`src/rtl/rgmii_pkg.sv`:
```
// Shared types and helpers for the RGMII transmit sequencer.
package rgmii_pkg;

    typedef enum logic [1:0] {
        SPEED_10M  = 2'b00,
        SPEED_100M = 2'b01,
        SPEED_1G   = 2'b10
    } speed_e;

    typedef struct packed {
        logic       er;
        logic       en;
        logic [7:0] d;
    } gmii_byte_t;

    localparam logic [1:0] PAT_1G = 2'b01;

    // Both 2'b10 and 2'b11 request 1000M; fold them onto one encoding.
    function automatic speed_e norm_speed(input logic [1:0] s);
        speed_e r;
        if (s[1])
            r = SPEED_1G;
        else if (s[0])
            r = SPEED_100M;
        else
            r = SPEED_10M;
        return r;
    endfunction

    function automatic int unsigned ceil_half(input int unsigned p);
        return (p + 1) / 2;
    endfunction

endpackage

```
`src/rtl/rgmii_tx_period_cnt.sv`:
```
// RGMII clock period counter: tracks position within a period and the nibble
// phase within a byte slot, and exposes the next-cycle level/phase for output regs.
module rgmii_tx_period_cnt
    import rgmii_pkg::*;
#(
    parameter int CNT_W = 6
) (
    input  logic             clk,
    input  logic             rst_n,
    input  logic [CNT_W:0]   period,
    input  logic             restart,
    output logic             slot_end,
    output logic             phase_nxt,
    output logic             level_nxt
);

    logic [CNT_W-1:0] cnt;
    logic [CNT_W-1:0] cnt_nxt;
    logic             phase;
    logic             period_end;

    assign period_end = ({1'b0, cnt} == (period - 1'b1));
    assign slot_end   = period_end && phase;

    always_comb begin
        cnt_nxt   = cnt + 1'b1;
        phase_nxt = phase;
        if (restart) begin
            cnt_nxt   = '0;
            phase_nxt = 1'b0;
        end else if (period_end) begin
            cnt_nxt   = '0;
            phase_nxt = ~phase;
        end
    end

    // Low for the first ceil(P/2) cycles so odd periods never shorten the low half.
    assign level_nxt = (32'(cnt_nxt) >= ceil_half(32'(period)));

    always_ff @(posedge clk) begin
        if (!rst_n) begin
            cnt   <= '0;
            phase <= 1'b0;
        end else begin
            cnt   <= cnt_nxt;
            phase <= phase_nxt;
        end
    end

endmodule

```
`src/rtl/rgmii_tx_rate_seq.sv`:
```
// RGMII transmit sequencer: turns GMII bytes into ODDR data/ctl/clock patterns
// at 10/100/1000M, switching speed only on byte-slot boundaries.
module rgmii_tx_rate_seq
    import rgmii_pkg::*;
#(
    parameter int DIV_10M  = 50,
    parameter int DIV_100M = 5,
    parameter int CNT_W    = $clog2(DIV_10M)
) (
    input  logic       clk,
    input  logic       rst_n,
    input  logic [1:0] speed_i,
    input  logic [7:0] mac_txd_i,
    input  logic       mac_tx_en_i,
    input  logic       mac_tx_er_i,
    output logic       mac_tx_clk_en_o,
    output logic [1:0] tx_clk_pat_o,
    output logic [3:0] txd_d1_o,
    output logic [3:0] txd_d2_o,
    output logic       tx_ctl_d1_o,
    output logic       tx_ctl_d2_o,
    output logic [1:0] speed_active_o,
    output logic       speed_busy_o
);

    localparam logic [CNT_W:0] P_10M  = DIV_10M[CNT_W:0];
    localparam logic [CNT_W:0] P_100M = DIV_100M[CNT_W:0];

    speed_e     active_q, req_q, active_n, spd_req;
    logic       first_q;
    gmii_byte_t byte_q, byte_n;
    logic [3:0] nib;
    logic       strobe, restart;
    logic       slot_end, phase_nxt, level_nxt;
    logic [CNT_W:0] period;

    logic [1:0] pat_q;
    logic [3:0] d1_q, d2_q;
    logic       ctl1_q, ctl2_q;

    assign period = (active_q == SPEED_10M) ? P_10M : P_100M;

    rgmii_tx_period_cnt #(.CNT_W(CNT_W)) u_cnt (
        .clk       (clk),
        .rst_n     (rst_n),
        .period    (period),
        .restart   (restart),
        .slot_end  (slot_end),
        .phase_nxt (phase_nxt),
        .level_nxt (level_nxt)
    );

    // Byte handshake: when mac_tx_clk_en_o is high the MAC byte on
    // mac_txd_i/en/er is taken at the coming edge and the MAC must advance.
    assign strobe = !first_q && ((active_q == SPEED_1G) || slot_end);

    always_comb begin
        spd_req  = norm_speed(speed_i);
        active_n = active_q;
        if (first_q) begin
            active_n = spd_req;
        end else if (active_q == SPEED_1G) begin
            // Needs the mismatch on two consecutive samples, so a one-cycle blip is dropped.
            if ((req_q != active_q) && (spd_req != active_q))
                active_n = spd_req;
        end else if (slot_end && (spd_req != active_q)) begin
            active_n = spd_req;
        end

        restart = first_q || (active_n != active_q) || (active_n == SPEED_1G);

        if (first_q)
            byte_n = '0;
        else if (strobe)
            byte_n = '{er: mac_tx_er_i, en: mac_tx_en_i, d: mac_txd_i};
        else
            byte_n = byte_q;

        nib = phase_nxt ? byte_n.d[7:4] : byte_n.d[3:0];
    end

    always_ff @(posedge clk) begin
        if (!rst_n) begin
            first_q  <= 1'b1;
            active_q <= SPEED_1G;
            req_q    <= SPEED_1G;
            byte_q   <= '0;
            pat_q    <= '0;
            d1_q     <= '0;
            d2_q     <= '0;
            ctl1_q   <= 1'b0;
            ctl2_q   <= 1'b0;
        end else begin
            first_q  <= 1'b0;
            active_q <= active_n;
            req_q    <= spd_req;
            byte_q   <= byte_n;
            if (active_n == SPEED_1G) begin
                pat_q  <= PAT_1G;
                d1_q   <= byte_n.d[3:0];
                d2_q   <= byte_n.d[7:4];
                ctl1_q <= byte_n.en;
                ctl2_q <= byte_n.en ^ byte_n.er;
            end else begin
                pat_q  <= {2{level_nxt}};
                d1_q   <= nib;
                d2_q   <= nib;
                ctl1_q <= level_nxt ? byte_n.en : (byte_n.en ^ byte_n.er);
                ctl2_q <= level_nxt ? byte_n.en : (byte_n.en ^ byte_n.er);
            end
        end
    end

    assign mac_tx_clk_en_o = strobe;
    assign tx_clk_pat_o    = pat_q;
    assign txd_d1_o        = d1_q;
    assign txd_d2_o        = d2_q;
    assign tx_ctl_d1_o     = ctl1_q;
    assign tx_ctl_d2_o     = ctl2_q;
    assign speed_active_o  = active_q;
    assign speed_busy_o    = (req_q != active_q);

endmodule

```
`config.mk`:
```
export PLATFORM = asap7
export DESIGN_NAME = rgmii_tx_rate_seq
export DESIGN_NICKNAME = d
export VERILOG_FILES = /design/src/rtl/rgmii_pkg.sv /design/src/rtl/rgmii_tx_period_cnt.sv /design/src/rtl/rgmii_tx_rate_seq.sv
export SDC_FILE = /design/constraint.sdc
export NUM_CORES = 1
export LEC_CHECK = 0
export BUFFER_PORTS_ARGS = -buffer_cell BUFx3_ASAP7_75t_R
export CORE_MARGIN = 0.75
export CORE_UTILIZATION = 58
export CORNER = TC
export CTS_CLUSTER_DIAMETER = 15
export DETAILED_ROUTE_END_ITERATION = 16
export PLACE_DENSITY = 0.88
export SKIP_CTS_REPAIR_TIMING = 1
export SLEW_MARGIN = 15
export SYNTH_ARGS = -nofsm -noshare
export SYNTH_HDL_FRONTEND = slang
export SYNTH_HIERARCHICAL = 1
export SYNTH_MINIMUM_KEEP_SIZE = 0
export SYNTH_SLANG_ARGS = --single-unit
```
`constraint.sdc`:
```
# times in ps, capacitances in fF
create_clock -name clk -period 835 [get_ports clk]
set_clock_uncertainty 5 [all_clocks]
set_input_delay 0 -clock clk [delete_from_list [all_inputs] [get_ports clk]]
set_output_delay 0 -clock clk [all_outputs]
set_load 3 [all_outputs]
```
==> reports/results.ini <==
[yosys]
yosys_warnings=33
synthTopCellsByArea=DFFHQNx1 (32%), XNOR2x2 (7.2%), AND2x2 (5.9%), INVx1 (5.4%), XOR2x2 (3.6%)
syn_area_per_cell_um2=0.128
netlist_area_um2=31.3
synth_flop_cell=DFFHQNx1
ys_ff_latch=34
ys_seq_area_frac=0.316
synth-async-reset-ratio=0
synthCells=245
synth.top_cell.area_share=0.316
synth_top_area_cell=DFFHQNx1
ys_types=45

[setup_path]
crit_slowest_cell=DFFHQNx1
r2r_setup_slack_ps=38
cp_max_fo=17
critPathTopFamily=compound AO/OA/AOI/OAI gates
critPathKind=reg -> reg
reg2reg_depth=24
crit_path_end_kind=flip-flop
arrival_ps=831
path_buf_inv=5
max_stage_delay_ps=62
reg2reg_from=speed_active_o[1]
rr_endpoint=tx_ctl_d1_o
critPathMostFrequentCell=INVx1
path_cells=NAND2x1, INVx1, BUFx3, XNOR2x2, XNOR2x1, OR3x1, NOR3x1, AND2x2, INVx1, OA211x2, OR2x2, AND2x2, AO21x1, OR3x1, INVx1, OA31x2, OA21x2, AND3x1, AO211x2, INVx1, OA211x2, OA21x2, XOR2x2, AND2x2
start_kind=flip-flop
critPathRequiredTime_ps=869

[cts]
clk_pin_slew_worst_paths_ps=31
cts.sinks=34
clk-insertion-delay-late_ps=49
cts_tree=done
htree_levels=2
cts_buffer_depth=2
numCtsBuffers=5
clock-root-buffer=BUFx2

[floorplanning]
coreArea_um2=51.2
row_count=26
initial_utilization=0.612
fp.dieArea_um2=78.3
io_pins=30
die_w_um=8.85
dieHeight_um=8.85

[pwr]
power.leakage_nw=33.6
peakVddDrop_v=0.00100
powerDensity_nw_per_um2=2960

[finish]
fin_nets=310
seqCellArea_um2=9.91
fill_cells=245
multi_input_area_um2=17.7
antenna_cells=0
drive_gt1_frac=0.510
layout_commonest_cell=INVx1
final_util=0.711
mostFrequentLayoutCells=INVx1 (39), DFFHQNx1 (34), BUFx3 (33)
synthToLayoutAreaGrowth_pct=16.2

[drt]
dr_wl_m3_um=252
first_pass_iters=4
post_drt_via_cell_ratio=6.22
num_vias=2163
wl_um=496
drtIter0Drc=83
ant_nets=0
drt-m2-wl_um=190
wl_per_cell_um=1.43
drc=0
wl_m4_um=39

[timing]
finalSetupViolCount=0
maxSlewViolCount=0
hold_viol=0
fmax_mhz=1250
worst_pin_slew_ps=84.5
period_share=0.954
slew_headroom=0.736
period_needed_ps=797
setup_ws_ps=38.2
rsz0062_at_grt=false
tns_ps=0

[global_routing]
track_usage=0.0789
grt_pass1_wl_um=799
first_global_vias=1931
overflow=0
grt_max_degree=28

[run]
max_cap_viol_count=0

[place]
port_buffers=29
dp_slack_ps=43.1
gp_congestion=0.572
post-dp-hpwl_um=378

[run_status]
outcome=finished, final reports clean

[min_path]
min_from=mac_txd_i[1]
hp-class=in -> reg
holdPathStages=4
whs_endpoint=byte_q[1]

==> sequential cells by signal, summed over array words and instances, names as in the netlist <==
register        flops
u_cnt/phase         1
txd_d2_o            4
byte_q             10
u_cnt/cnt           6
txd_d1_o            4
tx_clk_pat_o        2
tx_ctl_d1_o         1
tx_ctl_d2_o         1
first_q             1
speed_active_o      2
req_q               2
==> worst max-delay path by stage <==
stage,from,endpoint,slack (ps),depth (start not counted)
2_1_floorplan,speed_active_o[0],tx_ctl_d1_o,34,27
3_3_place_gp,speed_active_o[1],tx_ctl_d1_o,56,24
3_5_place_dp,speed_active_o[0],tx_ctl_d1_o,43,24
4_1_cts,speed_active_o[1],tx_ctl_d1_o,41,24
5_1_grt,speed_active_o[0],tx_ctl_d1_o,12,24
6_report,speed_active_o[1],tx_ctl_d1_o,38,24
==> area by class of cell <==
| cell class | instances | share of cell area |
|---|---|---|
| Multi-Input combinational cell | 154 | 0.486 |
| Sequential cell | 34 | 0.272 |
| Timing Repair Buffer | 57 | 0.127 |
| Inverter | 42 | 0.0549 |
| Tap cell | 52 | 0.0416 |
| Clock buffer | 6 | 0.0132 |
| Tie cell | 2 | 0.00240 |
| Clock inverter | 1 | 0.00200 |
==> layer usage <==
metal	share of wire	global-route usage	up-vias
M7	0	0	-
M6	0	0	0
M5	0.026	0.0257	0
M4	0.079	0.0240	18
M3	0.51	0.168	115
M2	0.38	0.163	1124
M1	-	-	906
==> synthesized netlist by cell type (7+ instances only) <==
library cell / number
NAND2x1: 8
AO21x1: 8
AND3x1: 12
XOR2x2: 7
OR3x1: 9
XNOR2x2: 14
NOR2x1: 7
AND2x2: 21
OA21x2: 10
OA211x2: 9
DFFHQNx1: 34
INVx1: 39
==> worst min-delay path: stages <==
cell    delay [ps]
BUFx2           15
BUFx3           17
AO22x1          22
AND2x2          19
==> cell families (layout without fill, tap and decap cells) <==
| family | Yosys count | in the layout | synth area share |
|---|---|---|---|
| other | 1 | 2 | 0.00140 |
| buffers and inverters | 56 | 106 | 0.117 |
| xor gates and xnor gates | 24 | 24 | 0.124 |
| DFF | 34 | 34 | 0.316 |
| and+or+nand+nor | 74 | 74 | 0.221 |
| AOI/OAI and AO/OA | 56 | 56 | 0.220 |
==> power by group <==
| group | internal (mW) | total (mW) | switching (mW) |
|---|---|---|---|
| logic | 0.0165 | 0.0317 | 0.0152 |
| clock network | 0.00881 | 0.0243 | 0.0155 |
| registers | 0.0509 | 0.0519 | 0.00104 |
==> per-stage QoR <==
step | power [mW] | area (um2) | instances | hold WS (ps)
2_1_floorplan | 0.0796 | 31.4 | 246 | -7.75
3_3_place_gp | 0.0834 | 34.1 | 317 | 15.6
3_5_place_dp | 0.0836 | 34.1 | 317 | 15.5
4_1_cts | 0.106 | 34.7 | 324 | -44.2
5_1_grt | 0.111 | 36.4 | 348 | 0.331
6_report | 0.108 | 36.4 | 348 | 0.793
Power figures use the tool's default switching activity.
